$ cat src/rtl/timer_ctrl.sv
// timer_ctrl: start/pause/clear/alarm sequencer for an external up-counter.
// It turns debounced key levels into single-cycle rising-edge events. It
// enables the timer while running, raises a timed alarm when the count
// expires, and issues a one-cycle clear to the timer whenever the sequencer
// returns to IDLE through a clear key press or the end of the alarm.
module timer_ctrl #(
  parameter int TIME_SET     = 99,
  parameter int ALARM_CYCLES = 50_000_000
) (
  input  logic       clk,
  input  logic       rst,
  input  logic       key_start,
  input  logic       key_clear,
  input  logic       timeup,
  input  logic [7:0] count_time,
  output logic       timer_en,
  output logic       timer_clr,
  output logic       alarm,
  output logic [1:0] state
);

  typedef enum logic [1:0] {
    IDLE  = 2'd0,
    RUN   = 2'd1,
    PAUSE = 2'd2,
    ALARM = 2'd3
  } state_t;

  localparam logic [7:0]  TIME_SET_V = 8'(TIME_SET);
  localparam logic [25:0] ALARM_LAST = 26'(ALARM_CYCLES - 1);

  state_t      cur_state;
  state_t      nxt_state;
  logic        nxt_clr;
  logic        key_start_q;
  logic        key_clear_q;
  logic [25:0] alarm_cnt;

  logic start_edge;
  logic clear_edge;
  logic expired;
  logic alarm_done;

  // Only rising edges of the key levels act. The level registers reset high,
  // so a key held through reset release is not seen as a press.
  assign start_edge = key_start & ~key_start_q;
  assign clear_edge = key_clear & ~key_clear_q;
  assign expired    = timeup | (count_time == TIME_SET_V);
  assign alarm_done = (alarm_cnt == ALARM_LAST);
  assign state      = cur_state;

  // Next-state selection: clear beats everything, and expiry beats pause in RUN.
  always_comb begin
    // NOTE: every signal assigned here gets a default first, so no path can leave it unassigned and infer a latch.
    nxt_state = cur_state;
    nxt_clr   = 1'b0;
    if (clear_edge) begin
      nxt_state = IDLE;
      nxt_clr   = 1'b1;
    end else begin
      case (cur_state)
        IDLE:    if (start_edge) nxt_state = RUN;
        RUN: begin
          if (expired)         nxt_state = ALARM;
          else if (start_edge) nxt_state = PAUSE;
        end
        PAUSE:   if (start_edge) nxt_state = RUN;
        ALARM: begin
          if (alarm_done) begin
            nxt_state = IDLE;
            nxt_clr   = 1'b1;
          end
        end
        default: nxt_state = IDLE;
      endcase
    end
  end

  // State, key history, alarm counter and outputs, all decoded from the next
  // state so that the outputs change on the same edge as the state.
  always_ff @(posedge clk or posedge rst) begin
    if (rst) begin
      cur_state   <= IDLE;
      key_start_q <= 1'b1;
      key_clear_q <= 1'b1;
      alarm_cnt   <= '0;
      timer_en    <= 1'b0;
      timer_clr   <= 1'b0;
      alarm       <= 1'b0;
    end else begin
      // NOTE: non-blocking assignments here, so every register samples the pre-edge values regardless of statement order.
      cur_state   <= nxt_state;
      key_start_q <= key_start;
      key_clear_q <= key_clear;
      // The counter restarts at 0 on entry to ALARM and is held at 0 elsewhere.
      // It stops at ALARM_LAST because ALARM is left on that same edge.
      if (cur_state == ALARM && nxt_state == ALARM) alarm_cnt <= alarm_cnt + 26'd1;
      else                                          alarm_cnt <= '0;
      timer_en    <= (nxt_state == RUN);
      alarm       <= (nxt_state == ALARM);
      timer_clr   <= nxt_clr;
    end
  end

endmodule

$ cat config.mk
export PLATFORM = ihp-sg13g2
export DESIGN_NAME = timer_ctrl
export DESIGN_NICKNAME = d
export VERILOG_FILES = /design/src/rtl/timer_ctrl.sv
export SDC_FILE = /design/constraint.sdc
export NUM_CORES = 1
export LEC_CHECK = 0
export BUFFER_PORTS_ARGS = -buffer_cell sg13g2_buf_2
export CAP_MARGIN = 20
export CORE_MARGIN = 18
export CORE_UTILIZATION = 35
export DETAILED_ROUTE_END_ITERATION = 8
export PLACE_DENSITY_LB_ADDON = 0.08
export SYNTH_ARGS = -nofsm -noshare
export SYNTH_HDL_FRONTEND = slang
export SYNTH_SLANG_ARGS = --single-unit
$ cat constraint.sdc
create_clock -name clk -period 3.9 [get_ports clk]
set_clock_uncertainty 0.1 [all_clocks]
set_input_delay 0.585 -clock clk [delete_from_list [all_inputs] [get_ports clk]]
set_output_delay 0.585 -clock clk [all_outputs]
set_load 0.01 [all_outputs]
==> After elaboration in Yosys (flattened, before gate mapping) <==
Cells that the tools add are included.
{ "word_totals": {"word_cells": 33, "input_bits": 13, "reg_bits": 33} }
{ "op_classes": {"eq_ne": 7, "bitwise": 5, "muxes": 10, "reduce_logical": 3, "add_sub_neg": 1} }
{ "ops": {"columns": ["op", "count"], "rows": [
  ["adder 26 x 1 -> 26 bit, second input constant", 1],
  ["== test 26 bit, second input constant", 1],
  ["2-to-1 mux 26 bit", 1],
  ["2-to-1 mux 2 bit", 5],
  ["== test 8 x 7 -> 1 bit, second input constant", 1],
  ["== test 2 bit, second input constant", 3],
  ["case mux 2 bit (3 select lines)", 1],
  ["== test 2 x 1 -> 1 bit, second input constant", 2],
  ["2-to-1 mux 1 bit", 3],
  ["bitwise AND 1 bit", 2],
  ["zero test 2 bit", 1],
  ["NOT 1 bit", 2],
  ["OR reduction 2 bit", 1],
  ["logical AND 1 bit", 1],
  ["bitwise OR 1 bit", 1]
]} }

==> Logic depth before layout (Yosys ltp) <==
Gate-level depths: netlist of the first run.
{ "logic_depth": {"ltp_word": 9, "ltp_mapped": 7, "ltp_nobuf": 5} }

==> Least setup slack after synthesis of the first run <==
OpenSTA, ideal clock, no wires.
{ "synth_path": {"path_type": "in2reg", "startpoint": "in count_time[0]", "endpoint": "reg cur_state[0], in the netlist state[0]", "path_buffers": 0, "arrival_time_ns": 1.083, "setup_slack_ns": 2.592, "stages": 5, "cell_sequence": "and4_1 -> a21oi_1 -> nor2b_1 -> and4_1 -> nor3_1"} }
{ "synth_between": {"elab_chain_cells": 5} }
{ "synth_rtl": {"columns": ["element", "line", "text"], "rows": [
  ["from (decl)", "15", "input logic [7:0] count_time,"],
  ["== test 8 x 7 -> 1 bit", "48", "assign expired = timeup | (count_time == TIME_SET_V);"],
  ["bitwise OR 1 bit", "48", null],
  ["2-to-1 mux 2 bit", "64", "if (expired) nxt_state = ALARM;"],
  ["case mux 2 bit (3 select lines)", "61", "case (cur_state)"],
  ["2-to-1 mux 2 bit", "57", "if (clear_edge) begin"],
  ["net nxt_state[0]", "33", "state_t nxt_state;"],
  ["to (signal assigned)", "92", "cur_state <= nxt_state;"],
  ["to (decl)", "32", "state_t cur_state;"]
]} }
The timed path passes the listed nets, and every way through them passes these cells.

==> Worst setup path after layout of the first run <==
{ "layout_path": {"startpoint": "reg alarm_cnt[0]", "endpoint": "reg alarm_cnt[22]"} }
{ "layout_between": {"elab_chain_cells": 7} }
{ "layout_rtl": {"columns": ["element", "line", "text"], "rows": [
  ["from (decl)", "37", "logic [25:0] alarm_cnt;"],
  ["from (signal assigned)", "97", "if (cur_state == ALARM && nxt_state == ALARM) alarm_cnt <= alarm_cnt + 26'd1;"],
  ["== test 26 bit", "49", "assign alarm_done = (alarm_cnt == ALARM_LAST);"],
  ["2-to-1 mux 2 bit", "69", "if (alarm_done) begin"],
  ["case mux 2 bit (3 select lines)", "61", null],
  ["2-to-1 mux 2 bit", "57", null],
  ["== test 2 bit", "97", null],
  ["logical AND 1 bit", "97", null],
  ["2-to-1 mux 26 bit *", "97", null]
]} }
Mark *: on every way between the ends. The rest lies on a longest branch, timed or not.

==> out/metrics.cfg, run 1 <==
[run_status]
status = completed

[clock_tree]
clk_latency_ns = 0.22
numCtsBuffers = 9
path_clk_slew_ns = 0.04
tritoncts = built
cts_resized = 0
ctsHoldBuffers = 0
htree_num_levels = 3
clockBufferDepth = 2
cts_root_buffer = buf_4
cts_sinks = 33
cts_setup_buffers = 0

[sta]
relSlewSlack_pct = 85.9
min_period_over_period_pct = 38.8
drv_fanout = 0
setup_tns_ns = 0
rsz0062_at_grt = no
final-hold-violation-count = 0
period_minus_slack_ns = 1.51
slew_violations = 0
max_freq_ghz = 0.661
setup_violations = 0
tightestPinTransition_ns = 0.353

[global_route]
grt_usage_pct = 4.84
grt_pass1_vias = 1529
grt_overflow = 0
grt_max_degree = 9
antenna_found_initial = 0
grt_pass1_wl_um = 9190

[placed_design]
place.gp.congestion = 0.509
postPlaceCellArea_um2 = 3280
dp_cells = 207
port_buffers = 17
dpl.hpwl_um = 4060

[die]
ios = 18
tapCellCount = 0
coreArea_um2 = 8530
rows = 24
die_area_um2 = 17000
chipWidth_um = 130
die_height_um = 130
start_util_pct = 36.5

[worst_setup_path]
startpoint = alarm_cnt[0]
timing.rr.start = alarm_cnt[0]
setup.worst_path.end_class = flop
start_kind = flop
r2r.worst_path.cells = 5
crit_type = flop to flop
worstPathRequired_ns = 3.90
cp_max_fo = 8
cp.arrival_ns = 1.51

[hold_path]
min_from = key_clear_q
hold-path-cell-count = 1
hold_class = flop to flop

[routing]
route.detailed.drc = 0
vias = 1382
wl_um = 5390
drtIter0Drc = 80
first_pass_iters = 4
avgViaCountPerCell = 6.20
antenna_left = 0
wire_per_inst_um = 24.2

[layout]
drive_above_1_share_pct = 13.0
fillCellCount = 559
final_common_cell = dfrbpq_1
register_area_um2 = 1620
fin_cells = 223
nets = 231
multi_input_area_um2 = 1390
final_cell_area_um2 = 3450
antennaDiodeCount = 0
final_cell_mix = dfrbpq_1 (33), nor2_1 (27), inv_1 (18)
area_growth_syn_to_layout_pct = 10.7

[job]
drv_cap = 0

[power]
power_density_nw_per_um2 = 195
vdd_drop_max_v = 0.00173
p_leak_uw = 0.324

[synth]
synth_top_area_share_pct = 51.8
yosysSeqAreaShare_pct = 51.8
yosys.area.top_type = dfrbpq_1
yosys_warnings = 1
syn_area_um2 = 3120
synth_seq_cells = 33
ys_types = 29
avgSynthCellArea_um2 = 16.7
ys.flop_type = dfrbpq_1
synth_cells = 187
synth_top_cells_by_area = dfrbpq_1 (52%), nor2_1 (6.3%), xor2_1 (5.1%), a21oi_1 (4.7%), and4_1 (4.2%)
synthesis.nets = 200

stage by stage:
step | power (uW) | worst slack (ns) | utilization [%] | hold WS [ns]
6_report | 672 | 2.39 | 40.5 | 0.189
5_1_grt | 696 | 2.20 | 40.5 | 0.221
4_1_cts | 679 | 2.31 | 40.5 | 0.196
3_5_place_dp | 503 | 2.31 | 38.5 | 0.184
3_3_place_gp | 502 | 2.32 | 38.5 | 0.180
2_1_floorplan | 488 | 2.44 | - | 0.160
cell usage after synthesis, drive strengths merged, types with 3 or more instances:
cell type / count
buf: 6
inv: 11
nand3: 13
xnor2: 5
dfrbpq: 33
or2: 3
a21oi: 16
nor4: 4
nor3: 8
xor2: 11
and2: 3
nand4: 10
and4: 9
nand2: 11
nor2b: 3
a22oi: 4
nor2: 27
worst paths after layout:
kind	to	slack, ns
worst max-delay path	alarm_cnt[22]	2.39
worst min-delay path	timer_en	0.19
worst min register to register	timer_en	0.19
min in group asynchronous	alarm_cnt[2]	0.57
max in group asynchronous	alarm_cnt[14]	2.57
worst max register to register	alarm_cnt[22]	2.39
metal layers:
| layer | share of wire, % | global-route usage [%] | vias up | wire length [um] |
|---|---|---|---|---|
| Metal2 | 55 | 12.7 | 621 | 2960 |
| Metal5 | 0.037 | 0 | - | 2 |
| Metal4 | 1.4 | 0 | 2 | 76 |
| Metal1 | - | - | 748 | - |
| Metal3 | 44 | 7.39 | 11 | 2350 |
power by group:
group	total [uW]	internal, uW	switching [uW]
Sequential	469	465	4.33
Clock	176	89.8	85.9
Combinational	27.1	11.0	16.1
layout make-up:
class | count | share of cell area (%)
flip-flops and latches | 33 | 46.8
inverters | 11 | 1.73
multi-input cells | 137 | 40.2
repair buffers | 26 | 6.36
clock inverters | 7 | 1.10
clock buffers | 9 | 3.78
critical path, cell delays in order, from the launching register on:
cell and delay (ns):
dfrbpq_1 0.23, and4_1 0.24, and4_1 0.30, nand4_1 0.21, nand2b_1 0.23, nor2_1 0.08
registers in the layout (all words and copies together) (netlist names):
signal	cells
alarm	1
alarm_cnt	26
key_clear_q	1
key_start_q	1
state	2
timer_clr	1
timer_en	1
cells by family after synthesis:
kind of cell | after synthesis | share of synthesized area, %
buffers and inverters | 17 | 3.67
AO/OA/AOI/OAI | 23 | 7.21
AND/OR/NAND/NOR | 98 | 29.8
flip-flops | 33 | 51.8
XOR/XNOR | 16 | 7.45
(Power assumes the default switching activity.)
==> run 2, diff against run 1 <==
==> constraint.sdc (replaced) <==
create_clock -name clk -period 1.5 [get_ports clk]
set_clock_uncertainty 0.1 [all_clocks]
set_input_delay 0.225 -clock clk [delete_from_list [all_inputs] [get_ports clk]]
set_output_delay 0.225 -clock clk [all_outputs]
set_load 0.01 [all_outputs]
==> run 2 against run 1 <==
Compared with the run above: via count grew 1.8%; setup slack worse by 2.2 ns; maximum frequency increased by 12%; die area is the same; critical path depth is 2 higher; combinational power rose to 2.7 times the previous value; global-route usage about the same; cell area up 2.7%; routed wire length grew 1.1%; register-to-register slack lost 2.2 ns; power rose to 2.6 times the previous value; sequential share of layout area decreased by 1.2 points; largest cell class unchanged.
==> out/metrics.cfg, run 2 (synthesis gave the netlist of run 1 again) <==
[power]
power_density_nw_per_um2 = 493  ; +150%
p_leak_uw = 0.321  ; -0.93%
vdd_drop_max_v = 0.00553  ; +220%
power_uw = 1750  ; +160%

[clock_tree]
numCtsBuffers = 9  ; unchanged
tritoncts = built
clk_latency_ns = 0.22  ; about the same
path_clk_slew_ns = 0.04  ; about the same
clockBufferDepth = 2  ; unchanged
cts_root_buffer = buf_4
htree_num_levels = 3  ; unchanged
cts_sinks = 33  ; unchanged

[placed_design]
place.gp.congestion = 0.500  ; -1.7%
place_ws_ns = 0.0955  ; -2.21 ns
dp_cells = 216  ; +4.3%
dpl.hpwl_um = 4070  ; +0.15%
port_buffers = 17  ; unchanged

[routing]
wl_metal4_um = 47  ; -38%
wire_per_inst_um = 23.4  ; -3.2%
wl_metal3_um = 2420  ; +3.2%
drtIter0Drc = 59  ; -26%
avgViaCountPerCell = 6.04  ; -2.6%
first_pass_iters = 4  ; unchanged
routed.top_layer = Metal4
antenna_left = 0  ; unchanged
vias = 1407  ; +1.8%
wl_metal2_um = 2980  ; +0.54%
route.detailed.drc = 0  ; unchanged
wl_um = 5450  ; +1.1%

[sta]
min_period_over_period_pct = 90.3  ; +52 points
slew_violations = 0  ; unchanged
tightestPinTransition_ns = 0.283  ; -0.0700 ns
setup_tns_ns = 0  ; unchanged
drv_fanout = 0  ; unchanged
fin_ws_ns = 0.145  ; -2.24 ns
max_freq_ghz = 0.738  ; +12%
final-hold-violation-count = 0  ; unchanged
relSlewSlack_pct = 88.7  ; +2.8 points
setup_violations = 0  ; unchanged
rsz0062_at_grt = no
period_minus_slack_ns = 1.35  ; -0.159 ns

[global_route]
antenna_found_initial = 0  ; unchanged
grt_overflow = 0  ; unchanged
grt_pass1_vias = 1462  ; -4.4%
grt_usage_pct = 4.85  ; +0.012 points
grt_max_degree = 9  ; unchanged
grt_pass1_wl_um = 9010  ; -2.0%

[worst_setup_path]
worstPathRequired_ns = 1.50  ; -2.40 ns
cp.arrival_ns = 1.35  ; -0.16 ns
critPathMaxStageDelay_ns = 0.23  ; -0.07 ns
r2r-end = alarm_cnt[12]
path_cells = and4_2 -> nand4_1 -> buf_2 -> buf_2 -> nor3_1 -> a21oi_1 -> a21oi_1
timing.rr.start = alarm_cnt[0]
crit_type = flop to flop
start_kind = flop
cp_max_fo = 8  ; unchanged
setup.worst_path.end_class = flop
rrSetupSlack_ns = 0.15  ; -2.24 ns
timing.critical_path.slowest_stage_cell = dfrbpq_1
crit_family = simple AND/OR/NAND/NOR gates
r2r.worst_path.cells = 7  ; +2
path_buf_inv = 2  ; +2

[die]
tapCellCount = 0  ; unchanged
chipWidth_um = 130  ; unchanged
ios = 18  ; unchanged
start_util_pct = 36.5  ; unchanged
die_height_um = 130  ; unchanged
rows = 24  ; unchanged
die_area_um2 = 17000  ; unchanged
coreArea_um2 = 8530  ; unchanged

[layout]
nets = 241  ; +4.3%
area_growth_syn_to_layout_pct = 13.7
final_cell_mix = dfrbpq_1 (33), nor2_1 (26), buf_2 (20)
max_flop_register = alarm_cnt
fin_util_pct = 41.5  ; +1.1 points
drive_above_1_share_pct = 14.6  ; +1.6 points
antennaDiodeCount = 0  ; unchanged
fin_cells = 233  ; +4.5%
largest_register_ffs = 26  ; unchanged
final_common_cell = dfrbpq_1

[hold_path]
min_to = key_start_q
hold-path-cell-count = 2  ; +1
min_from = key_start
hold_class = input pin to flop

[run_status]
status = completed

[job]
drv_cap = 0  ; unchanged

run 2: worst max path at each step:
| stage | from | endpoint | slack, ns | depth (start not counted) |
|---|---|---|---|---|
| 2_1_floorplan | alarm_cnt[1] | alarm_cnt[11] | 0.26 | 7 |
| 3_3_place_gp | alarm_cnt[1] | alarm_cnt[11] | 0.12 | 6 |
| 3_5_place_dp | alarm_cnt[0] | alarm_cnt[11] | 0.1 | 6 |
| 4_1_cts | alarm_cnt[0] | alarm_cnt[20] | 0.08 | 6 |
| 5_1_grt | alarm_cnt[7] | state[0] | 0.04 | 5 |
| 6_report | alarm_cnt[0] | alarm_cnt[12] | 0.15 | 7 |
run 2: power breakdown:
| part | internal (uW) | total (uW) | switching, uW |
|---|---|---|---|
| clock | 233 | 454 | 220 |
| combinational | 31.0 | 72.8 | 41.7 |
| sequential | 1210 | 1220 | 11.1 |
run 2: per-layer routing:
| layer | vias to the layer above | GRT usage (%) |
|---|---|---|
| Metal2 | 621 | 12.5 |
| Metal4 | 0 | 0 |
| Metal5 | - | 0 |
| Metal3 | 16 | 7.57 |
| Metal1 | 770 | - |
run 2: worst register-to-register path, stage by stage, from the launching register on:
cell	delay (ns)
dfrbpq_1	0.23
and4_2	0.23
nand4_1	0.13
buf_2	0.14
buf_2	0.13
nor3_1	0.13
a21oi_1	0.06
a21oi_1	0.08
run 2: cell type report:
cell class	count	area [um2]
clock buffers	9	131
clock inverters	7	38.1
fillers	540	4990
inverters	11	59.9
multi-input cells	137	1390
flip-flops and latches	33	1620
repair buffers	36	307
run 2: stage by stage:
stage / area [um2] / hold slack [ns]
floorplan: 3120 / 0.160
global placement: 3350 / 0.174
detailed placement: 3350 / 0.179
CTS: 3520 / 0.00567
global route: 3550 / 0.0174
finish: 3550 / 0.0304
run 2: timing repair:
item,CTS,global route
setup buffers,0,0
hold buffers,0,1
endpoints found under the hold margin,0,1
setup endpoints to repair,0,10
gates resized for setup,0,4
